$ cat src/rtl/instr_mem_writer_pkg.sv
// Shared definitions for the instruction memory write and read sides.
// Package name: imem_pkg.
package imem_pkg;

    typedef enum logic [1:0] {
        ST_IDLE  = 2'd0,
        ST_RECV  = 2'd1,
        ST_WRITE = 2'd2,
        ST_DONE  = 2'd3
    } imem_state_t;

    localparam int          BYTE_W         = 8;
    localparam int          WORD_W         = 32;
    localparam int          BYTES_PER_WORD = 4;
    localparam int          MEM_SIZE_DEF   = 128;
    localparam logic [31:0] HALT_WORD_DEF  = 32'hFFFF_FFFF;

    // Byte lanes of a big-endian word: lane 0 is the most significant byte.
    localparam logic [1:0] LANE_B0 = 2'd0;
    localparam logic [1:0] LANE_B1 = 2'd1;
    localparam logic [1:0] LANE_B2 = 2'd2;
    localparam logic [1:0] LANE_B3 = 2'd3;

    function automatic logic [BYTE_W-1:0] word_lane(input logic [WORD_W-1:0] word,
                                                    input logic [1:0]        lane);
        logic [BYTE_W-1:0] b;
        b = word[31:24];
        case (lane)
            LANE_B0: b = word[31:24];
            LANE_B1: b = word[23:16];
            LANE_B2: b = word[15:8];
            LANE_B3: b = word[7:0];
            default: b = word[31:24];
        endcase
        return b;
    endfunction

endpackage

$ cat src/rtl/instr_mem_writer_if.sv
// Loader byte stream (valid/ready) plus byte-wide instruction memory write bus.
// master: loader/memory side; slave: the writer.
interface instr_mem_writer_if #(
    parameter int bitsDir = 32
);
    logic [7:0]         rx_data;
    logic               rx_valid;
    logic               rx_ready;
    logic               mem_we;
    logic [bitsDir-1:0] mem_addr;
    logic [7:0]         mem_wdata;

    modport master (
        output rx_data,
        output rx_valid,
        input  rx_ready,
        input  mem_we,
        input  mem_addr,
        input  mem_wdata
    );

    modport slave (
        input  rx_data,
        input  rx_valid,
        output rx_ready,
        output mem_we,
        output mem_addr,
        output mem_wdata
    );
endinterface

$ cat src/rtl/instr_mem_writer_packer.sv
// instr_word_packer: assembles 4 accepted bytes into a big-endian word.
// The first byte lands in the MSB lane; full is held until the writer clears it.
module instr_word_packer
    import imem_pkg::*;
(
    input  logic              clk,
    input  logic              rst_n,
    input  logic              clear,
    input  logic              load,
    input  logic [BYTE_W-1:0] byte_in,
    output logic [WORD_W-1:0] word,
    output logic              full,
    output logic              last
);
    logic [WORD_W-1:0] word_q;
    logic [1:0]        idx_q;
    logic              full_q;

    assign word = word_q;
    assign full = full_q;
    // High in the cycle the fourth byte of a word is being accepted.
    assign last = load && (idx_q == LANE_B3);

    // Byte index, assembled word and full flag.
    always_ff @(posedge clk or negedge rst_n) begin
        if (!rst_n) begin
            word_q <= '0;
            idx_q  <= '0;
            full_q <= 1'b0;
        end else if (clear) begin
            word_q <= '0;
            idx_q  <= '0;
            full_q <= 1'b0;
        end else if (load) begin
            for (int k = 0; k < BYTES_PER_WORD; k++) begin
                if (idx_q == 2'(k)) begin
                    word_q[WORD_W-BYTE_W*(k+1) +: BYTE_W] <= byte_in;
                end
            end
            idx_q <= idx_q + 2'd1;
            if (idx_q == LANE_B3) begin
                full_q <= 1'b1;
            end
        end
    end
endmodule

$ cat src/rtl/instr_mem_writer.sv
// instr_mem_writer: loads a program byte stream into the byte-wide instruction
// memory, one 32-bit word (4 byte writes) at a time, until HALT or memory full.
// Optional macro IMEM_WR_CHECKSUM_EN adds a running XOR checksum output.
//
// state    | meaning
// ---------+-----------------------------------------------------------
// ST_IDLE  | waiting for start after reset
// ST_RECV  | accepting bytes of the current word
// ST_WRITE | four byte-write beats of the assembled word
// ST_DONE  | load finished (HALT or memory full), flags held
module instr_mem_writer
    import imem_pkg::*;
#(
    parameter int          bitsDir   = 32,
    parameter int          MEM_SIZE  = MEM_SIZE_DEF,
    parameter logic [31:0] HALT_WORD = HALT_WORD_DEF
) (
    input  logic               clk,
    input  logic               rst_n,
    input  logic               start,
    instr_mem_writer_if.slave  bus,
    output logic               busy,
    output logic               done,
    output logic               overflow,
    output logic [bitsDir-1:0] word_count
`ifdef IMEM_WR_CHECKSUM_EN
    ,
    output logic [7:0]         checksum
`endif
);
    localparam logic [bitsDir-1:0] LAST_BASE = bitsDir'(MEM_SIZE - BYTES_PER_WORD);
    localparam logic [bitsDir-1:0] WORD_STEP = bitsDir'(BYTES_PER_WORD);

    imem_state_t        state_q, state_d;
    logic [1:0]         beat_q, beat_d;
    logic [bitsDir-1:0] base_q, base_d;
    logic [bitsDir-1:0] count_q, count_d;
    logic               done_q, done_d;
    logic               ovf_q, ovf_d;

    logic               rx_ready;
    logic               mem_we;
    logic               accept;
    logic               load_start;
    logic               pk_clear;
    logic [WORD_W-1:0]  pk_word;
    logic               pk_full;
    logic               pk_last;

    assign accept = bus.rx_valid && rx_ready;

    instr_word_packer u_packer (
        .clk     (clk),
        .rst_n   (rst_n),
        .clear   (pk_clear),
        .load    (accept),
        .byte_in (bus.rx_data),
        .word    (pk_word),
        .full    (pk_full),
        .last    (pk_last)
    );

    assign bus.rx_ready  = rx_ready;
    assign bus.mem_we    = mem_we;
    assign bus.mem_addr  = base_q + bitsDir'(beat_q);
    assign bus.mem_wdata = word_lane(pk_word, beat_q);
    assign done          = done_q;
    assign overflow      = ovf_q;
    assign word_count    = count_q;

    // State and write-sequencing registers.
    always_ff @(posedge clk or negedge rst_n) begin
        if (!rst_n) begin
            state_q <= ST_IDLE;
            beat_q  <= '0;
            base_q  <= '0;
            count_q <= '0;
            done_q  <= 1'b0;
            ovf_q   <= 1'b0;
        end else begin
            state_q <= state_d;
            beat_q  <= beat_d;
            base_q  <= base_d;
            count_q <= count_d;
            done_q  <= done_d;
            ovf_q   <= ovf_d;
        end
    end

    // Next-state, handshake and write-strobe decode.
    always_comb begin
        state_d    = state_q;
        beat_d     = beat_q;
        base_d     = base_q;
        count_d    = count_q;
        done_d     = done_q;
        ovf_d      = ovf_q;
        rx_ready   = 1'b0;
        mem_we     = 1'b0;
        busy       = 1'b0;
        load_start = 1'b0;
        pk_clear   = 1'b0;

        case (state_q)
            ST_IDLE, ST_DONE: begin
                if (start) begin
                    load_start = 1'b1;
                    pk_clear   = 1'b1;
                    base_d     = '0;
                    count_d    = '0;
                    beat_d     = '0;
                    done_d     = 1'b0;
                    ovf_d      = 1'b0;
                    state_d    = ST_RECV;
                end
            end

            ST_RECV: begin
                busy     = 1'b1;
                rx_ready = !pk_full;
                if (pk_last) begin
                    beat_d  = '0;
                    state_d = ST_WRITE;
                end
            end

            ST_WRITE: begin
                busy   = 1'b1;
                mem_we = 1'b1;
                beat_d = beat_q + 2'd1;
                if (beat_q == LANE_B3) begin
                    // Word fully written; release the packer for the next word.
                    count_d  = count_q + 1'b1;
                    pk_clear = 1'b1;
                    if (pk_word == HALT_WORD) begin
                        done_d  = 1'b1;
                        ovf_d   = 1'b0;
                        state_d = ST_DONE;
                    end else if (base_q == LAST_BASE) begin
                        done_d  = 1'b1;
                        ovf_d   = 1'b1;
                        state_d = ST_DONE;
                    end else begin
                        base_d  = base_q + WORD_STEP;
                        state_d = ST_RECV;
                    end
                end
            end

            default: begin
                state_d = ST_IDLE;
            end
        endcase
    end

`ifdef IMEM_WR_CHECKSUM_EN
    logic [7:0] csum_q;

    assign checksum = csum_q;

    // Running XOR of every accepted byte since the last start.
    always_ff @(posedge clk or negedge rst_n) begin
        if (!rst_n) begin
            csum_q <= '0;
        end else if (load_start) begin
            csum_q <= '0;
        end else if (accept) begin
            csum_q <= csum_q ^ bus.rx_data;
        end
    end
`endif
endmodule

$ cat src/flat_wrapper.sv
// flat-port wrapper written by rule: the top's interface ports become plain ports
module instr_mem_writer_flat import imem_pkg::*;
#(
    parameter int          bitsDir   = 32,
    parameter int          MEM_SIZE  = MEM_SIZE_DEF,
    parameter logic [31:0] HALT_WORD = HALT_WORD_DEF
)
  (clk, rst_n, start, busy, done, overflow, word_count, bus_rx_data, bus_rx_valid, bus_rx_ready, bus_mem_we, bus_mem_addr, bus_mem_wdata);
  instr_mem_writer_if #(.bitsDir(bitsDir)) bus_i ();
  input  logic clk;
  input  logic rst_n;
  input  logic start;
  output logic busy;
  output logic done;
  output logic overflow;
  output logic [bitsDir-1:0] word_count;
  input wire logic [$bits(bus_i.rx_data)-1:0] bus_rx_data;
  input wire logic [$bits(bus_i.rx_valid)-1:0] bus_rx_valid;
  output wire logic [$bits(bus_i.rx_ready)-1:0] bus_rx_ready;
  output wire logic [$bits(bus_i.mem_we)-1:0] bus_mem_we;
  output wire logic [$bits(bus_i.mem_addr)-1:0] bus_mem_addr;
  output wire logic [$bits(bus_i.mem_wdata)-1:0] bus_mem_wdata;
  assign bus_i.rx_data = bus_rx_data;
  assign bus_i.rx_valid = bus_rx_valid;
  assign bus_rx_ready = bus_i.rx_ready;
  assign bus_mem_we = bus_i.mem_we;
  assign bus_mem_addr = bus_i.mem_addr;
  assign bus_mem_wdata = bus_i.mem_wdata;
  instr_mem_writer #(.bitsDir(bitsDir), .MEM_SIZE(MEM_SIZE), .HALT_WORD(HALT_WORD)) u_core (.clk(clk), .rst_n(rst_n), .start(start), .bus(bus_i), .busy(busy), .done(done), .overflow(overflow), .word_count(word_count));
endmodule
$ cat config.mk
export PLATFORM = asap7
export DESIGN_NAME = instr_mem_writer_flat
export DESIGN_NICKNAME = d
export VERILOG_FILES = /design/src/rtl/instr_mem_writer_pkg.sv /design/src/rtl/instr_mem_writer_if.sv /design/src/rtl/instr_mem_writer_packer.sv /design/src/rtl/instr_mem_writer.sv /design/src/flat_wrapper.sv
export SDC_FILE = /design/constraint.sdc
export NUM_CORES = 1
export LEC_CHECK = 0
export BUFFER_PORTS_ARGS = -buffer_cell BUFx2_ASAP7_75t_R
export CORE_UTILIZATION = 59
export CORNER = BC
export DETAILED_ROUTE_END_ITERATION = 10
export PLACE_DENSITY = 0.82
export SETUP_SLACK_MARGIN = 40.0
export SLEW_MARGIN = 10
export SYNTH_ARGS = -nofsm -noshare
export SYNTH_HDL_FRONTEND = slang
export SYNTH_SLANG_ARGS = --single-unit
$ cat constraint.sdc
# times in ps, capacitances in fF
create_clock -name clk -period 300 [get_ports clk]
set_input_delay 15 -clock clk [delete_from_list [all_inputs] [get_ports clk]]
set_output_delay 15 -clock clk [all_outputs]
set_load 10 [all_outputs]
$ cat asap7_excerpts/config.mk
# Some lines of asap7/config.mk
# A value set with ?= is a default, which the design's own settings replace.
export DONT_USE_CELLS          = *x1p*_ASAP7* *xp*_ASAP7*
export DONT_USE_CELLS          += SDF* ICG*
export IO_PLACER_H             ?= M4
export IO_PLACER_V             ?= M5
export PLACE_DENSITY ?= 0.60
export MIN_ROUTING_LAYER       ?= M2
export MIN_CLK_ROUTING_LAYER   ?= M4
export MAX_ROUTING_LAYER       ?= M7
$ cat asap7_excerpts/tech.lef
# Some lines of asap7/lef/asap7_tech_1x_201209.lef
LAYER M2
  TYPE ROUTING ;
  DIRECTION HORIZONTAL ;
  WIDTH 0.018 ;
  PITCH 0.045 0.036 ;
END M2
LAYER M3
  TYPE ROUTING ;
  DIRECTION VERTICAL ;
  PITCH 0.036 ;
  WIDTH 0.018 ;
END M3
LAYER M4
  TYPE ROUTING ;
  DIRECTION HORIZONTAL ;
  PITCH 0.048 ;
  WIDTH 0.024 ;
END M4
LAYER M5
  TYPE ROUTING ;
  DIRECTION VERTICAL ;
  PITCH 0.048 ;
  WIDTH 0.024 ;
END M5
LAYER M6
  TYPE ROUTING ;
  DIRECTION HORIZONTAL ;
  PITCH 0.064 ;
  WIDTH 0.032 ;
END M6
LAYER M7
  TYPE ROUTING ;
  DIRECTION VERTICAL ;
  PITCH 0.064 ;
  WIDTH 0.032 ;
  TYPE ROUTING ;
  DIRECTION VERTICAL ;
END M7
# Some lines of asap7/lef/asap7sc7p5t_28_R_1x_220121a.lef
SITE asap7sc7p5t
  CLASS CORE ;
  SIZE 0.054 BY 0.270 ;
END asap7sc7p5t
$ cat asap7_excerpts/setRC.tcl
# Some lines of asap7/setRC.tcl
# Resistance in kohm and capacitance in fF, per um of wire. Final timing uses extracted values instead.
set_layer_rc -layer M2 -resistance 4.62311E-02 -capacitance 1.84542E-01
set_layer_rc -layer M3 -resistance 3.63251E-02 -capacitance 1.53955E-01
set_layer_rc -layer M4 -resistance 2.03083E-02 -capacitance 1.89434E-01
set_layer_rc -layer M5 -resistance 1.93005E-02 -capacitance 1.71593E-01
set_layer_rc -layer M6 -resistance 1.18619E-02 -capacitance 1.76146E-01
set_layer_rc -layer M7 -resistance 1.25311E-02 -capacitance 1.47030E-01
set_wire_rc -signal -resistance 3.23151E-02 -capacitance 1.73323E-01
set_wire_rc -clock -resistance 5.13971E-02 -capacitance 1.44549E-01
$ cat asap7_excerpts/cells.lib
/* An excerpt, not the whole library; the values are those that the flow read. Cells: for some kinds
   of gate, the type with the most total area after synthesis of run 1. It also covers part of the
   worst setup path after layout of run 1. Delay tables are given for some arcs of that path, cut to
   the rows and columns near its slews and loads. Units and nominal conditions, the same in each
   file, are given once. Everything else is left out. */
/* asap7/lib/NLDM/asap7sc7p5t_AO_RVT_FF_nldm_211120.lib.gz */
library (asap7sc7p5t_AO_RVT_FF_nldm_211120) {
  delay_model : table_lookup;
  capacitive_load_unit (1,ff);
  leakage_power_unit : "1pW";
  time_unit : "1ps";
  voltage_unit : "1V";
  input_threshold_pct_fall : 50;
  input_threshold_pct_rise : 50;
  nom_temperature : 0;
  nom_voltage : 0.77;
  output_threshold_pct_fall : 50;
  output_threshold_pct_rise : 50;
  slew_lower_threshold_pct_fall : 10;
  slew_lower_threshold_pct_rise : 10;
  slew_upper_threshold_pct_fall : 90;
  slew_upper_threshold_pct_rise : 90;
  operating_conditions (PVT_0P77V_0C) {
    process : 1;
    temperature : 0;
    voltage : 0.77;
  }
  lu_table_template (delay_template_7x7_x1) {
    variable_1 : input_net_transition;
    variable_2 : total_output_net_capacitance;
  }
  cell (AOI21x1_ASAP7_75t_R) {
    area : 0.11664;
    pin (Y) {
      direction : output;
      function : "(!A1 * !B) + (!A2 * !B)";
      max_capacitance : 23.04;
      timing () {
        related_pin : "A2";
        timing_sense : negative_unate;
        timing_type : combinational;
        cell_rise (delay_template_7x7_x1) {
          index_1 ("10, 20");
          index_2 ("0.72, 1.44");
          values ( \
            "8.77546, 10.6628", \
            "10.5845, 12.7651" \
          );
        }
      }
    }
    pin (A1) {
      direction : input;
      capacitance : 1.23979;
      rise_capacitance : 1.22328;
      fall_capacitance : 1.23979;
    }
    pin (A2) {
      direction : input;
      capacitance : 1.08977;
      rise_capacitance : 1.08884;
      fall_capacitance : 1.08977;
    }
    pin (B) {
      direction : input;
      capacitance : 1.24162;
      rise_capacitance : 1.24162;
      fall_capacitance : 1.23913;
    }
  }
}
/* asap7/lib/NLDM/asap7sc7p5t_OA_RVT_FF_nldm_211120.lib.gz */
library (asap7sc7p5t_OA_RVT_FF_nldm_211120) {
  cell (OA211x2_ASAP7_75t_R) {
    area : 0.11664;
    leakage_power () {
      value : 109.87;
    }
    pin (Y) {
      direction : output;
      function : "(A1 * B * C) + (A2 * B * C)";
      max_capacitance : 92.16;
    }
    pin (A1) {
      direction : input;
      capacitance : 0.541166;
      rise_capacitance : 0.536639;
      fall_capacitance : 0.541166;
    }
    pin (A2) {
      direction : input;
      capacitance : 0.570419;
      rise_capacitance : 0.570067;
      fall_capacitance : 0.570419;
    }
    pin (B) {
      direction : input;
      capacitance : 0.437017;
      rise_capacitance : 0.437017;
      fall_capacitance : 0.430291;
    }
    pin (C) {
      direction : input;
      capacitance : 0.447261;
      rise_capacitance : 0.447261;
      fall_capacitance : 0.439142;
    }
  }
}
/* asap7/lib/NLDM/asap7sc7p5t_SIMPLE_RVT_FF_nldm_211120.lib.gz */
library (asap7sc7p5t_SIMPLE_RVT_FF_nldm_250407) {
  lu_table_template (delay_template_7x7) {
    variable_1 : input_net_transition;
    variable_2 : total_output_net_capacitance;
  }
  cell (NAND2x1_ASAP7_75t_R) {
    area : 0.08748;
    cell_leakage_power : 73.0228;
    leakage_power () {
      value : 73.0228;
    }
    pin (Y) {
      direction : output;
      function : "(!A) + (!B)";
      max_capacitance : 46.08;
    }
    pin (A) {
      direction : input;
      capacitance : 1.07898;
      rise_capacitance : 1.07898;
      fall_capacitance : 1.04531;
    }
    pin (B) {
      direction : input;
      capacitance : 1.08055;
      rise_capacitance : 1.07894;
      fall_capacitance : 1.08055;
    }
  }
  cell (OR3x1_ASAP7_75t_R) {
    area : 0.08748;
    pin (Y) {
      direction : output;
      function : "(A) + (B) + (C)";
      max_capacitance : 46.08;
      timing () {
        related_pin : "C";
        timing_sense : positive_unate;
        timing_type : combinational;
        cell_fall (delay_template_7x7) {
          index_1 ("5, 10, 20, 40");
          index_2 ("0.72, 1.44");
          values ( \
            "19.7481, 22.3152", \
            "20.6325, 23.1986", \
            "22.3352, 24.8895", \
            "24.8863, 27.5249" \
          );
        }
      }
    }
    pin (A) {
      direction : input;
      capacitance : 0.653695;
      rise_capacitance : 0.653695;
      fall_capacitance : 0.652467;
    }
    pin (B) {
      direction : input;
      capacitance : 0.613187;
      rise_capacitance : 0.60146;
      fall_capacitance : 0.613187;
    }
    pin (C) {
      direction : input;
      capacitance : 0.646268;
      rise_capacitance : 0.633163;
      fall_capacitance : 0.646268;
    }
  }
  cell (OR4x1_ASAP7_75t_R) {
    area : 0.10206;
    pin (Y) {
      direction : output;
      function : "(A) + (B) + (C) + (D)";
      max_capacitance : 46.08;
      timing () {
        related_pin : "D";
        timing_sense : positive_unate;
        timing_type : combinational;
        cell_fall (delay_template_7x7) {
          index_1 ("20, 40, 80");
          index_2 ("0.72, 1.44, 2.88");
          values ( \
            "27.7786, 30.6621, 35.3639", \
            "30.1552, 33.0999, 37.8695", \
            "33.5614, 36.5843, 41.473" \
          );
        }
      }
    }
    pin (A) {
      direction : input;
      capacitance : 0.65693;
      rise_capacitance : 0.65693;
      fall_capacitance : 0.65538;
    }
    pin (B) {
      direction : input;
      capacitance : 0.613645;
      rise_capacitance : 0.602144;
      fall_capacitance : 0.613645;
    }
    pin (C) {
      direction : input;
      capacitance : 0.612334;
      rise_capacitance : 0.599666;
      fall_capacitance : 0.612334;
    }
    pin (D) {
      direction : input;
      capacitance : 0.630443;
      rise_capacitance : 0.61667;
      fall_capacitance : 0.630443;
    }
  }
  cell (OR5x1_ASAP7_75t_R) {
    area : 0.11664;
    pin (Y) {
      direction : output;
      function : "(A) + (B) + (C) + (D) + (E)";
      max_capacitance : 46.08;
      timing () {
        related_pin : "D";
        timing_sense : positive_unate;
        timing_type : combinational;
        cell_fall (delay_template_7x7) {
          index_1 ("20, 40, 80");
          index_2 ("1.44, 2.88, 5.76");
          values ( \
            "36.7786, 41.9195, 50.4247", \
            "39.5975, 44.7668, 53.2798", \
            "43.5131, 48.8743, 57.6098" \
          );
        }
      }
    }
    pin (A) {
      direction : input;
      capacitance : 0.56734;
      rise_capacitance : 0.56734;
      fall_capacitance : 0.565436;
    }
    pin (B) {
      direction : input;
      capacitance : 0.522478;
      rise_capacitance : 0.511084;
      fall_capacitance : 0.522478;
    }
    pin (C) {
      direction : input;
      capacitance : 0.520474;
      rise_capacitance : 0.508527;
      fall_capacitance : 0.520474;
    }
    pin (D) {
      direction : input;
      capacitance : 0.52088;
      rise_capacitance : 0.508005;
      fall_capacitance : 0.52088;
    }
    pin (E) {
      direction : input;
      capacitance : 0.561649;
      rise_capacitance : 0.547954;
      fall_capacitance : 0.561649;
    }
  }
  cell (OR5x2_ASAP7_75t_R) {
    area : 0.13122;
    pin (Y) {
      direction : output;
      function : "(A) + (B) + (C) + (D) + (E)";
      max_capacitance : 92.16;
      timing () {
        related_pin : "D";
        timing_sense : positive_unate;
        timing_type : combinational;
        cell_fall (delay_template_7x7) {
          index_1 ("20, 40");
          index_2 ("1.44, 2.88, 5.76");
          values ( \
            "40.8658, 44.4456, 50.171", \
            "43.7993, 47.3673, 53.0912" \
          );
        }
      }
    }
    pin (A) {
      direction : input;
      capacitance : 0.567263;
      rise_capacitance : 0.567263;
      fall_capacitance : 0.565762;
    }
    pin (B) {
      direction : input;
      capacitance : 0.522543;
      rise_capacitance : 0.511176;
      fall_capacitance : 0.522543;
    }
    pin (C) {
      direction : input;
      capacitance : 0.520554;
      rise_capacitance : 0.508496;
      fall_capacitance : 0.520554;
    }
    pin (D) {
      direction : input;
      capacitance : 0.52043;
      rise_capacitance : 0.507623;
      fall_capacitance : 0.52043;
    }
    pin (E) {
      direction : input;
      capacitance : 0.562403;
      rise_capacitance : 0.54886;
      fall_capacitance : 0.562403;
    }
  }
}
/* asap7/lib/NLDM/asap7sc7p5t_SEQ_RVT_FF_nldm_220123.lib */
library (asap7sc7p5t_SEQ_RVT_FF_nldm_220123) {
  lu_table_template (delay_template_7x7) {
    variable_1 : input_net_transition;
    variable_2 : total_output_net_capacitance;
  }
  cell (DFFASRHQNx1_ASAP7_75t_R) {
    area : 0.37908;
    leakage_power () {
      value : 190.671;
    }
    pin (QN) {
      direction : output;
      function : "IQN";
      max_capacitance : 46.08;
      timing () {
        related_pin : "CLK";
        timing_sense : non_unate;
        timing_type : rising_edge;
        cell_fall (delay_template_7x7) {
          index_1 ("10, 20, 40, 80");
          index_2 ("1.44, 2.88");
          values ( \
            "41.9779, 48.2945", \
            "44.7739, 51.0991", \
            "48.9207, 55.2367", \
            "54.4289, 60.7485" \
          );
        }
      }
    }
    pin (CLK) {
      direction : input;
      capacitance : 0.503152;
      rise_capacitance : 0.503152;
      fall_capacitance : 0.502958;
    }
    pin (D) {
      direction : input;
      capacitance : 0.623429;
      rise_capacitance : 0.623429;
      fall_capacitance : 0.620511;
    }
    pin (RESETN) {
      direction : input;
      capacitance : 0.802909;
      rise_capacitance : 0.802909;
      fall_capacitance : 0.800303;
    }
    pin (SETN) {
      direction : input;
      capacitance : 1.16446;
      rise_capacitance : 1.16211;
      fall_capacitance : 1.16446;
    }
    ff (IQN,IQNN) {
      clear : "!SETN";
      clocked_on : "CLK";
      next_state : "!D";
      preset : "!RESETN";
    }
  }
}
Word level (Yosys, flattened, before mapping). Cells that the tools add are included.

Flip-flop bits (word level): 105. Bits in latches: 0. Bits in writable memories: 0. Memory bits (read-only): 0. Word-level logic and storage cells: 99. Memories: 0.

Add/sub/neg operators: 5. $mul: 0. Divide/modulo/power cells: 0. $lt $le $gt $ge: 0. Equal/unequal tests: 17. Shift-type cells: 0. Multiplexer cells: 42. Bitwise logic cells: 0. Reduce and logical (&&, ||, !) cells: 23.

Operator list (count): 32-bit two-way mux (7); 32-bit one-hot mux with 2 select lines (2); 32-bit by 1-bit adder with 32-bit output (second input constant) (1); 32-bit by 2-bit adder with 32-bit output (1); 32-bit by 3-bit adder with 32-bit output (second input constant) (1); 32-bit equality test (second input constant) (1); 32-bit by 7-bit equality test with 1-bit output (second input constant) (1); 8-bit two-way mux (4); 8-bit one-hot mux with 4 select lines (1); 2-bit two-way mux (9); 1-bit two-way mux (14); 2-bit equality test (second input constant) (6); 2-bit one-hot mux with 3 select lines (2); 2-bit nonzero test (6); 2-bit AND reduction (5); 2-bit by 1-bit equality test with 1-bit output (second input constant) (3); 2-bit logical NOT (3); 2-bit != test (second input constant) (3); 1-bit one-hot mux with 2 select lines (3); 3-bit AND reduction (2); 5-bit AND reduction (1); 2-bit by 1-bit adder with 2-bit output (second input constant) (2); 2-bit by 1-bit != test with 1-bit output (second input constant) (2); 4-bit AND reduction (1); 4 further kinds (6).

Logic depth before layout (Yosys ltp). Gate-level depths: netlist of run 1.

Depth in word-level cells: 6. Gate-level depth with buffers: 9. Depth with buffers taken out: 6.

Modules after synthesis. A second synthesis of run 1 with hierarchy kept.

Cell total of the unflattened synthesis: 717. Area total of the unflattened synthesis: 94.201 sq um.

By module, submodules not included: instr_mem_writer (instances 1, cells an instance 516, area an instance 66.543 sq um); instr_word_packer (instances 1, cells an instance 201, area an instance 27.658 sq um).

Worst setup path before layout of run 1. OpenSTA, ideal clock, no wires.

Path type: reg-to-reg. Start point: reg u_core.base_q[11]. End point: reg u_core.base_q[22]. Library setup time: 15.1 ps. Data arrival time: 234.7 ps. Slack: 50.2 ps. Stages on the path, launching flop included: 8. Buffers on the path: 1. Period minus slack after synthesis: 249.8 ps. Cells stage by stage: DFFASRHQNx1 -> OR5x1 -> OR5x1 -> BUFx6f -> OR2x4 -> OR4x1 -> OR4x1 -> AOI21x1.

Cells in the longest elaborated chain, start to end: 5. Elaborated cells between the ends (all ways): 8. Classes of those cells: 1 x add/sub; 2 x eq/ne; 4 x mux; 1 x reduce/logical.

Ends and longest elaborated chain: from (decl) (RTL line instr_mem_writer.sv:36) `logic [bitsDir-1:0] base_q, base_d;`; from (signal assigned) (RTL line instr_mem_writer.sv:83) `base_q <= base_d;`; 32-bit by 3-bit adder with 32-bit output (RTL line instr_mem_writer.sv:144) `base_d = base_q + WORD_STEP;`; 32-bit two-way mux (RTL line instr_mem_writer.sv:139) `end else if (base_q == LAST_BASE) begin`; 32-bit two-way mux (RTL line instr_mem_writer.sv:135) `if (pk_word == HALT_WORD) begin`; 32-bit two-way mux (RTL line instr_mem_writer.sv:131) `if (beat_q == LANE_B3) begin`; 32-bit one-hot mux with 2 select lines (RTL line instr_mem_writer.sv:104) `case (state_q)`.

Several ways; a longest one is shown, not always the timed one. The select of a mux whose other input is x is not followed. A chain may end at the register's enable or synchronous reset.

Worst setup path in the final report of run 1.
Start point: reg u_core.base_q[5]. End point: reg u_core.base_q[21].

The elaborated chain is that of the path after synthesis.

Cells and area after synthesis of run 1, for the excerpt's cell types.
Cells by type: DFFASRHQNx1 (count 103, area 39.045 sq um); OA211x2 (count 46, area 5.365 sq um); NAND2x1 (count 49, area 4.287 sq um); OR4x1 (count 40, area 4.082 sq um); OR3x1 (count 32, area 2.799 sq um); OR5x1 (count 14, area 1.633 sq um); AOI21x1 (count 13, area 1.516 sq um); other types (25) (count 337, area 28.066 sq um); total (count 634, area 86.795 sq um).

Worst setup path after layout of run 1, arc by arc. With extracted wires. A load is pins plus wire; the timer also models wire resistance, so a delay can differ from the table's value at that load.

Path type: reg-to-reg. Clock arrival at the launching flip-flop: 48.6 ps.

Arcs: DFFASRHQNx1 (arc CLK to QN, edge in and out rise to fall, wire delay to the input 0.0 ps, input slew 20.2 ps, output load 2.19 fF, arc delay 48.1 ps, output arrival 96.7 ps); OR5x1 (arc D to Y, edge in and out fall to fall, wire delay to the input 0.1 ps, input slew 23.7 ps, output load 3.22 fF, arc delay 43.2 ps, output arrival 139.9 ps); OR5x2 (arc D to Y, edge in and out fall to fall, wire delay to the input 0.7 ps, input slew 25.4 ps, output load 4.98 fF, arc delay 48.9 ps, output arrival 189.6 ps); OR4x1 (arc D to Y, edge in and out fall to fall, wire delay to the input 0.9 ps, input slew 25.3 ps, output load 2.76 fF, arc delay 35.5 ps, output arrival 226.0 ps); OR4x1 (arc D to Y, edge in and out fall to fall, wire delay to the input 0.3 ps, input slew 21.2 ps, output load 1.89 fF, arc delay 32.2 ps, output arrival 258.4 ps); OR3x1 (arc C to Y, edge in and out fall to fall, wire delay to the input 0.2 ps, input slew 16.9 ps, output load 1.31 fF, arc delay 23.8 ps, output arrival 282.4 ps); AOI21x1 (arc A2 to Y, edge in and out fall to rise, wire delay to the input 0.1 ps, input slew 12.4 ps, output load 0.77 fF, arc delay 9.3 ps, output arrival 291.9 ps).

Data arrival time: 292.0 ps. Required time: 334.9 ps. Slack: 42.9 ps.

==> results list, run 1 <==
- Share of the synthesized area in the top cell type: 45.0%
- The synthesized design spends more area on one cell type than any other, namely DFFASRHQNx1_ASAP7_75t_R.
- Wire length on M4: 212 microns
- The completed layout was analyzed and its total power is 1.79 mW.
* Leading post-synthesis cells by instance count: DFFASRHQNx1_ASAP7_75t_R, INVx1_ASAP7_75t_R, NAND2x1_ASAP7_75t_R
- Final setup slack of the worst path: 42.9 ps
* P&R area growth vs syn: 19.5%
- In this design, the largest share of critical-path delay is due to simple AND/OR/NAND/NOR gates.
* Clock insertion delay at the later pin of the skew report: 50 ps
- In this run the register-to-register setup slack is 43 ps.
* Top routing layer in use: M5
* First-pass GRT wire length: 2.97 mm
- The repair_antennas step left the layout with diodes totalling 0.
* Maximum capacitance violations: 0
* Vertical die dimension: 14.1 microns
- Clock H-tree levels: 3
- The synthesized netlist devotes 0% of its cell area to adder and majority cells.
* Most frequent cell after synthesis: DFFASRHQNx1_ASAP7_75t_R
- Core region area: 144 sq um
* Dominant combinational cell family by area after synthesis: simple AND/OR/NAND/NOR gates
- The tightest min-delay check is of the input port to asynchronous set/reset pin type.
- In this run the tightest slew margin relative to its limit is 23.1%.
* Total wirelength of the detailed-routed design: 1.88 mm
- Post-synthesis area per instance: 0.137 sq um
* Number of buffers on the longest clock path: 2
- Cell count after synthesis: 634
* Distinct cell type count of the synthesized netlist: 32
- Maximum cell stage delay along the critical path: 49 ps
- For this run, the share of the core covered by cells in the final layout is 72.1%.
- Sorting the synthesized cells by area gives the leading types as DFFASRHQNx1_ASAP7_75t_R, OA211x2_ASAP7_75t_R, NAND2x1_ASAP7_75t_R.
- For this design, the slowest cell found on the critical path is OR5x2_ASAP7_75t_R.
* Quantity of I/O buffers inserted on ports: 88
* Clock slew at the register clock pins of the worst setup and hold paths: 20 ps
* Buf/Inv on CP: 0
- Post-route DRC violation count: 0
- Fin crit share: 85.7%
* Worst setup EP type: register
* TritonCTS Sinks: 103
* TritonCTS buffer count: 9
* DRT Pass-1 Iters: 4
* Power density over cell area: 17300 mW/mm^2
- Subtracting the final worst setup slack from the clock period gives 257 ps.
- Most used cell along the critical path: OR4x1_ASAP7_75t_R
- Final global-route overflow total: 0
- The HPWL after detailed placement is 1.33 mm.
* Unrepaired setup endpoints after global routing: yes
- Derived from the worst setup path, the maximum achievable clock frequency is 3.89 GHz.
- Maximum number of pins on one net before global-route repair: 104
- The worst register-to-register path has a depth of 6.
* Max Clock Skew: 4.40 ps
- Number of pins exceeding their max-slew limit in the final report: 0
* Total of flip-flops plus latches after synthesis: 103
* Post-synth ARST share: 100%
- Total vias in the final route: 6965
- With fillers left out, the area of the finished cells amounts to 104 sq um.
- Warnings from Yosys: 1
- The number of global-route vias before repair was 6200.
- Hold violation total from the final report: 0
- Top_reg_cell synth: DFFASRHQNx1_ASAP7_75t_R
- In this run the critical register-to-register path is launched from u_core.base_q[5]$_DFFE_PN0P_.
* Final-layout worst hold slack: 2.79 ps
- In this run the worst path has a maximum fanout of 6.
* Remaining antenna violation count: 0
* Crit path launch type: register
- Top-Level Pins: 89
- Routed length per instance: 1.99 microns
- After routing, the total negative slack on setup checks comes to 0 ps.
- Start-to-end type of the worst setup path: register to register
- For the worst setup path, the data arrival time is 292 ps.
- Global routing used 11.5% of the available tracks across all layers.
- In this run, placement finished with an instance count of 894.
- The worst register-to-register path ends at u_core.base_q[21]$_DFFE_PN0P_.
- Routability-driven placement finished with a final weighted congestion of 0.547.
- Summed over all cells, the static leakage comes to 52.6 nW.
* Routed via count divided by cell count: 7.37
- The share of the Yosys chip area taken by registers is 45.0%.
- The die covers 200 sq um.
- TritonCTS built the clock tree.
- Total of endpoints with negative setup slack in the final report: 0
- At the pin with the least slew margin, the transition time is 246 ps.
* Routed length on M2: 645 microns
- The synthesized netlist devotes 27.0% of its cell area to simple gates.
- Detailed Route Iter0 Violations: 202
- Fraction of synthesized cell area in xor and xnor cells: 2.77%
* Critical path cell sequence: OR5x1, OR5x2, OR4x1, OR4x1, OR3x1, AOI21x1
- IR analysis of the VDD net gives a maximum drop of 4400 uV.
- Once placement finished, the instance area stood at 99.2 sq um.
* Fraction of final layout cells with drive strength greater than 1: 30.6%
- The initialized floorplan defines 44 standard-cell rows.
* Post-route insts no fill: 945
* Synthesized cell area: 86.8 sq um
- The tree is rooted in a BUFx4_ASAP7_75t_R.
- Pre-CTS worst setup slack: 32.1 ps
* Die width: 14.1 microns
- Compound-cell area share of the yosys netlist: 17.5%
- In the final design database the tool counted 864 nets.
- For the worst setup path, the data required time is 335 ps.
- Wire segments on M3 add up to 969 microns in the final route.
* Initial cell density of the core: 60.4%
* Result of the run: finished, final reports clean
-- cells by family after synthesis --
family / Yosys count
compound gates: 135
xor+xnor: 15
buf+inv: 129
flops: 103
other cells: 1
simple gates: 251
-- power breakdown --
group | switching [mW] | total, mW | internal (mW)
registers | 0.0971 | 0.591 | 0.494
logic | 0.568 | 0.913 | 0.344
clock network | 0.168 | 0.287 | 0.119
total | 0.834 | 1.79 | 0.957
-- registers in the layout, indices dropped and copies added, names as in the netlist --
name                   cells
u_core.base_q             30
u_core.u_packer.full       1
u_core.word_count         32
u_core.overflow            1
u_core.u_packer.word      32
u_core.state_q             2
u_core.u_packer.idx_q      2
u_core.done                1
u_core.beat_q              2
-- worst max-delay path by stage --
stage	startpoint	to	cells after the start
after floorplan	u_core.base_q[11]$_DFFE_PN0P_	u_core.base_q[22]$_DFFE_PN0P_	7
after global placement	u_core.base_q[11]$_DFFE_PN0P_	u_core.base_q[22]$_DFFE_PN0P_	6
after detailed placement	u_core.base_q[10]$_DFFE_PN0P_	u_core.base_q[22]$_DFFE_PN0P_	6
after CTS	u_core.state_q[1]$_DFFE_PN0P_	bus_mem_we	5
after global routing	u_core.word_count[8]$_DFFE_PN0P_	u_core.word_count[21]$_DFFE_PN0P_	6
final	u_core.base_q[5]$_DFFE_PN0P_	u_core.base_q[21]$_DFFE_PN0P_	6
-- routing by layer --
layer / global-route usage (%) / up-vias
M1: - / 2531
M2: 26.2 / 3815
M3: 24.1 / 540
M4: 3.36 / 79
M5: 2.37 / 0
M6: 0 / 0
M7: 0 / -
-- tightest hold or removal path: stages --
cell and delay [ps]:
BUFx2_ASAP7_75t_R 10, BUFx2_ASAP7_75t_R 11, BUFx2_ASAP7_75t_R 12, BUFx6f_ASAP7_75t_R 28
-- cells in the final DEF (no fill, tap or decap), types with 2 or more instances in the layout --
| cell type | synthesis | routed |
|---|---|---|
| INVx4_ASAP7_75t_R | 0 | 2 |
| DFFASRHQNx1_ASAP7_75t_R | 103 | 103 |
| TIEHIx1_ASAP7_75t_R | 1 | 103 |
| OA21x2_ASAP7_75t_R | 2 | 2 |
| XNOR2x2_ASAP7_75t_R | 15 | 15 |
| AOI21x1_ASAP7_75t_R | 13 | 13 |
| OR3x4_ASAP7_75t_R | 2 | 2 |
| OR4x1_ASAP7_75t_R | 40 | 40 |
| NOR2x1_ASAP7_75t_R | 29 | 29 |
| INVx1_ASAP7_75t_R | 95 | 95 |
| AND3x1_ASAP7_75t_R | 35 | 35 |
| BUFx3_ASAP7_75t_R | 0 | 27 |
| OR2x4_ASAP7_75t_R | 2 | 2 |
| OAI21x1_ASAP7_75t_R | 20 | 20 |
| BUFx8_ASAP7_75t_R | 0 | 2 |
| BUFx2_ASAP7_75t_R | 33 | 113 |
| AO21x1_ASAP7_75t_R | 40 | 40 |
| OR3x1_ASAP7_75t_R | 32 | 32 |
| AND5x1_ASAP7_75t_R | 5 | 5 |
| AOI211x1_ASAP7_75t_R | 4 | 4 |
| BUFx4_ASAP7_75t_R | 0 | 9 |
| OR2x2_ASAP7_75t_R | 16 | 16 |
| NAND2x1_ASAP7_75t_R | 49 | 48 |
| OA211x2_ASAP7_75t_R | 46 | 46 |
| AO221x1_ASAP7_75t_R | 3 | 3 |
| BUFx6f_ASAP7_75t_R | 1 | 2 |
| OAI22x1_ASAP7_75t_R | 2 | 2 |
| AND4x1_ASAP7_75t_R | 7 | 7 |
| OR5x1_ASAP7_75t_R | 14 | 13 |
| AND2x2_ASAP7_75t_R | 19 | 19 |
-- layout make-up --
cell class | count | area (sq um)
multi-input cells | 401 | 41.1
fillers | 733 | 40.0
flip-flops and latches | 103 | 39.0
repair buffers | 139 | 10.7
tie cells | 103 | 4.51
inverters | 95 | 4.16
well taps | 88 | 2.57
clock buffers | 14 | 1.49
clock inverters | 2 | 0.175
-- repair_timing --
action	CTS	global route
endpoints found under the setup margin	7	17
gates resized for setup	1	1
pin swaps	1	4
setup buffers	5	8
hold buffers	21	1
endpoints found under the hold margin	80	3
Note: power is estimated with default switching activity, not from simulation.
==> run 2, diff against run 1 <==
Settings changed: CORE_UTILIZATION 59 to 45, PLACE_DENSITY 0.82 to 0.65.
==> results list, run 2 (same netlist as run 1, synthesis figures left out) <==
- TritonCTS buffer count: 9
- Capturing point of the worst reg2reg path: u_core.base_q[31]$_DFFE_PN0P_
- Switch share: 46.3%
- For this block, the routed nets add up to 1.99 mm of wire.
- Hold violation total from the final report: 9
- Summed over all failing endpoints, the final setup total negative slack is 0 ps.
- The congestion estimate from routability-driven global placement came to 0.567.
* Start point of the critical path: u_core.state_q[0]$_DFFE_PN0P_
- Headroom to the max-slew limit came out at 49.9%.
* Remaining antenna violation count: 0
* Row Count: 51
- In the final layout, the share of cells above drive strength 1 is 31.3%.
- Maximum capacitance violations: 0
* Number of pins exceeding their max-slew limit in the final report: 0
* Critical path arrival: 295 ps
- The first TritonRoute pass finished after 4 iterations.
- For this design the total switching power over the nets is 0.839 mW.
* Ant. Diodes: 0
- The die covers 252 sq um.
- Share of total power in sequential cells: 32.4%
- Worst Reg-to-Reg Cells: 7
* Maximum number of pins on one net before global-route repair: 40
- Fin crit share: 86.1%
- Power comes to 1.81 mW.
* Result of the run: complete, but fails checks
* Internal reg-to-reg setup slack: 42 ps
* Internal power of the cells: 0.975 mW
- Leak: 53.8 nW
- Summing all non-filler instances in the final layout gives an area of 105 sq um.
* Commonest non-fill, non-tap cell in the layout: BUFx2_ASAP7_75t_R
- Top-Level Pins: 89
- Most frequent cells in the layout: BUFx2_ASAP7_75t_R, DFFASRHQNx1_ASAP7_75t_R, TIEHIx1_ASAP7_75t_R
- Total of endpoints with negative setup slack in the final report: 0
- In this run the worst hold path is classified as input port to asynchronous set/reset pin.
- For the pin with the worst max-slew slack, the measured transition is 160 ps.
- The routed layout has 6952 vias.
* P&R area growth vs syn: 20.6%
- The clock arrives with 4.96 ps of skew.
- Clock insertion delay at the later pin of the skew report: 51 ps
- The final layout contains 868 nets.
* Quantity of I/O buffers inserted on ports: 88
- Worst-path fanout max: 14
- After detailed routing, the number of remaining DRC violations is 0.
* Detailed-placement wirelength estimate: 1.39 mm
- The core region is 190 sq um.
- Number of buffers on the longest clock path: 2
* Required time at the endpoint of the critical path: 337 ps
- Start-to-end type of the worst setup path: register to register
- From left edge to right edge, the die measures 15.9 microns.
- The first global-routing pass estimated 3.08 mm of wire.
* Number of global-route vias before repair: 6197
- CTS tree: done
- Setup repair after global routing could not meet its margin everywhere.
- Final hold analysis gives a worst-case slack of -7.71 ps.
* Power density over cell area: 17300 mW/mm^2
* Final global-route overflow total: 0
- Detailed Route Iter0 Violations: 309
- The worst setup path is captured at a register.
- In this run the vertical extent of the chip is 15.9 microns.
* All-Layer GR Usage: 9.60%
- The clock network burns 16.7% of the power.
- After clock tree synthesis, the clock-pin slew on the worst setup and hold paths is 21 ps.
* Failing checks: negative hold slack
- VDD sags by at most 4200 uV.
- Once the floorplan was initialized, standard cells occupied 45.6% of the core.
- Summing all placed instances gives a cell area of 99.8 sq um.
- The layout has 1029 filler cells.
- In this run the critical register-to-register path is launched from u_core.state_q[0]$_DFFE_PN0P_.
* Clock H-tree levels: 3
* Post-route minimum period: 258 ps
* Proportion of power drawn by combinational gates: 50.8%
* Routed via count divided by cell count: 7.23
- The root buffer cell chosen for the clock tree is BUFx4_ASAP7_75t_R.
- After detailed routing, the average wire length per cell comes to 2.07 microns.
- For this run, the top clock speed supported by timing is 3.87 GHz.
- Measured on the finished design, the core utilization comes to 55.0%.
- The tree built by TritonCTS fans out to 103 sinks.
* Crit path launch type: register
==> run 2: timing repair <==
action | in CTS | in global routing
gates resized for setup | 2 | 4
setup endpoints to repair | 7 | 25
hold buffers | 19 | 0
setup buffers | 6 | 12
pin swaps | 0 | 4
endpoints found under the hold margin | 73 | 0
==> run 2: area by class of cell <==
cell class	instances	area (sq um)	share of cell area, %
clock buffers	13	1.57	1.50
clock inverters	2	0.160	0.153
inverters	95	4.17	3.98
multi-input cells	401	41.2	39.3
flip-flops and latches	103	39.0	37.3
well taps	102	2.97	2.84
tie cells	103	4.51	4.30
repair buffers	143	11.1	10.6
==> run 2: layer usage <==
layer | GRT usage [%] | routed length [microns]
M2 | 22.4 | 728
M3 | 19.8 | 1010
M4 | 2.12 | 198
M5 | 2.65 | 60
M6 | 0 | 0
M7 | 0 | 0
==> run 2: power by group through the flow <==
stage / Clock [mW] / Sequential, mW / Combinational, mW
2_1_floorplan: 0 / 0.588 / 0.764
4_1_cts: 0.307 / 0.589 / 0.913
3_3_place_gp: 0 / 0.600 / 0.894
6_report: 0.304 / 0.588 / 0.922
3_5_place_dp: 0 / 0.602 / 0.899
5_1_grt: 0.321 / 0.595 / 0.957
==> run 2: critical path: stages, from the launching register on <==
cell and delay (ps):
DFFASRHQNx1_ASAP7_75t_R 48, BUFx3_ASAP7_75t_R 22, INVx1_ASAP7_75t_R 15, OR4x2_ASAP7_75t_R 40, AND2x2_ASAP7_75t_R 27, OR2x2_ASAP7_75t_R 34
NOR2x1_ASAP7_75t_R 28, AO221x2_ASAP7_75t_R 29
==> run 2: how the worst max path moves through the flow <==
stage | slack [ps] | to
floorplan | 50 | u_core.base_q[22]$_DFFE_PN0P_
global placement | 34 | u_core.base_q[22]$_DFFE_PN0P_
detailed placement | 32 | u_core.base_q[22]$_DFFE_PN0P_
CTS | 38 | u_core.base_q[22]$_DFFE_PN0P_
global route | 36 | u_core.base_q[31]$_DFFE_PN0P_
finish | 42 | u_core.base_q[31]$_DFFE_PN0P_
==> run 2: through the flow <==
stage,worst slack (ps),std cells
6_report,41.8,962
3_5_place_dp,32.0,910
4_1_cts,38.3,950
3_3_place_gp,34.2,910
5_1_grt,35.6,962
2_1_floorplan,50.2,736
==> run 3, diff against run 2 <==
Settings changed: REMOVE_ABC_BUFFERS set to 1.
==> results list, run 3 (same netlist as run 1, synthesis figures left out) <==
* Fin crit share: 86.1%
- DRT Pass-1 Iters: 4
- Slew @ Worst Pin: 127 ps
* Maximum frequency from static timing analysis: 3.87 GHz
- Worst IR Drop VDD: 5140 uV
- On the worst path, the slowest cell contributes a delay of 52 ps.
- For this run, the post-layout net count is 862.
* Critical path arrival: 305 ps
- Clock H-tree levels: 3
* Final-layout worst hold slack: 0.206 ps
- CTS root buf: BUFx4_ASAP7_75t_R
* Worst Reg-to-Reg Cells: 7
- Die width: 15.9 microns
- The number of global-route vias before repair came to 6246.
* Total of endpoints with negative setup slack in the final report: 0
* Power density over cell area: 17100 mW/mm^2
* Final global-route overflow total: 0
* Commonest non-fill, non-tap cell in the layout: BUFx2_ASAP7_75t_R
- Clock tree synthesis found a total of 103 sinks.
* Post-route insts no fill: 956
- Overall power consumption: 1.79 mW
- Remaining antenna violation count: 0
- Worst setup EP type: register
- Once detailed placement completed, the half-perimeter wirelength came to 1.37 mm.
- For the finished layout, the period the worst path requires is 258 ps.
- Across the run, the number of max-cap violations was 0.
* Crit path launch type: register
- For this run, the share of the core covered by cells in the final layout is 54.7%.
- Number of pins exceeding their max-slew limit in the final report: 0
- The most critical setup path has its startpoint at u_core.base_q[9]$_DFFE_PN0P_.
* Number of buffers on the longest clock path: 2
* Ant. Diodes: 0
- Hold violation total from the final report: 0
- Max_slew headroom: 60.4%
- Once the floorplan was initialized, standard cells occupied 45.6% of the core.
- Routed via count divided by cell count: 7.21
* Post-route DRC violation count: 0
* Leak: 52.3 nW
* Worst-path fanout max: 14
- For the final database, setup skew stands at 4.99 ps.
- Fraction of final layout cells with drive strength greater than 1: 30.6%
- The startpoint identified for the worst register-to-register timing path is u_core.base_q[9]$_DFFE_PN0P_.
- Maximum number of pins on one net before global-route repair: 71
- Capturing point of the worst reg2reg path: u_core.base_q[29]$_DFFE_PN0P_
- Vertical die dimension: 15.9 microns
- For this block, the initial DRC count from the detailed router was 294.
- The die covers 252 sq um.
- Walking the worst path, the cells encountered are BUFx3, AND4x1, AND5x1, AND3x1, OR2x2, NOR2x1, AO222x2.
- The critical path is of the register to register type.
* Core region area: 190 sq um
* Top-Level Pins: 89
* Number of cells in the design after placement: 909
* Slowest stage cell, crit path: DFFASRHQNx1_ASAP7_75t_R
- GPL Wtd Cong: 0.583
- Across all register-to-register paths, the minimum setup slack is 42 ps.
- TritonCTS buffer count: 9
- All-Layer GR Usage: 9.56%
- Buffers placed on the I/O ports in this run total 88.
* Routed length per instance: 2.05 microns
- Unrepaired setup endpoints after global routing: yes
- Relative to the synthesized area, the layout overhead comes to 20.0%.
- The critical path ends at u_core.base_q[29]$_DFFE_PN0P_.
- Data on the critical path is required at its endpoint by 347 ps.
* Total wirelength of the detailed-routed design: 1.96 mm
- Row Count: 51
- Clock insertion delay at the later pin of the skew report: 51 ps
- Total vias in the final route: 6895
- The first global-routing pass estimated 3.11 mm of wire.
- Most frequent cells in the layout: BUFx2_ASAP7_75t_R, DFFASRHQNx1_ASAP7_75t_R, TIEHIx1_ASAP7_75t_R
* Clock slew at the register clock pins of the worst setup and hold paths: 22 ps
- CTS tree: done
- The path class of the tightest hold or removal check is input port to asynchronous set/reset pin.
- The run finished with clean final reports.
-- run 3: cell types whose count changed in the layout (fill, tap and decap cells not counted), sizes merged --
cell and delta:
CKINVDC +1, INV +1, BUF -9, OR5 +1
-- run 3: critical path, delay by kind of cell (launching register included) --
| family | cells | cell delay [ps] |
|---|---|---|
| simple gates | 5 | 145 |
| flops | 1 | 52 |
| compound gates | 1 | 37 |
| buf+inv | 1 | 18 |
-- run 3: routing by layer --
layer	wire [microns]	share of wire [%]	GRT usage, %
M2	702	36	21.9
M3	1000	51	19.9
M6	0	0	0
M4	205	10	2.57
M7	0	0	0
M5	44	2.2	2.27
-- run 3: metrics by stage --
stage          area (sq um)  TNS, ps  setup WS, ps
6_report                104        0          41.7
4_1_cts                 104        0          41.0
2_1_floorplan          88.7     -732         -35.0
5_1_grt                 104        0          38.2
3_3_place_gp           99.6        0          33.9
3_5_place_dp           99.6        0          32.8
-- run 3: power by group --
group | leakage [nW] | total [mW] | internal (mW) | switching (mW)
logic | 40.6 | 0.914 | 0.346 | 0.569
registers | 10.6 | 0.590 | 0.493 | 0.0973
clock network | 1.15 | 0.280 | 0.101 | 0.179
total | 52.3 | 1.79 | 0.940 | 0.845
-- run 3: layout make-up --
cell class                      instances  area [sq um]
Inverter                               95          4.17
Timing Repair Buffer                  136          10.4
Fill cell                            1007          86.2
Tie cell                              103          4.51
Clock inverter                          4         0.569
Multi-Input combinational cell        402          41.3
Sequential cell                       103          39.0
Tap cell                              102          2.97
Clock buffer                           11          1.17
-- run 3: worst min-delay path by stage --
stage | start | to | slack (ps) | cells past startpoint
2_1_floorplan | rst_n | u_core.base_q[10]$_DFFE_PN0P_ | -2 | 0
5_1_grt | rst_n | u_core.state_q[1]$_DFFE_PN0P_ | 0.6 | 4
6_report | rst_n | u_core.state_q[1]$_DFFE_PN0P_ | 0.2 | 4
3_3_place_gp | rst_n | u_core.word_count[22]$_DFFE_PN0P_ | 39 | 1
3_5_place_dp | rst_n | u_core.word_count[22]$_DFFE_PN0P_ | 38 | 1
4_1_cts | start | u_core.beat_q[0]$_DFFE_PN0P_ | 2 | 4
-- run 3: what timing repair did --
| action | CTS | global route |
|---|---|---|
| gates cloned | 1 | 0 |
| resized for setup | 2 | 3 |
| endpoints found under the hold margin | 69 | 0 |
| endpoints found under the setup margin | 13 | 10 |
| hold buffers | 20 | 0 |
| pin swaps | 2 | 8 |
| setup buffers | 8 | 3 |
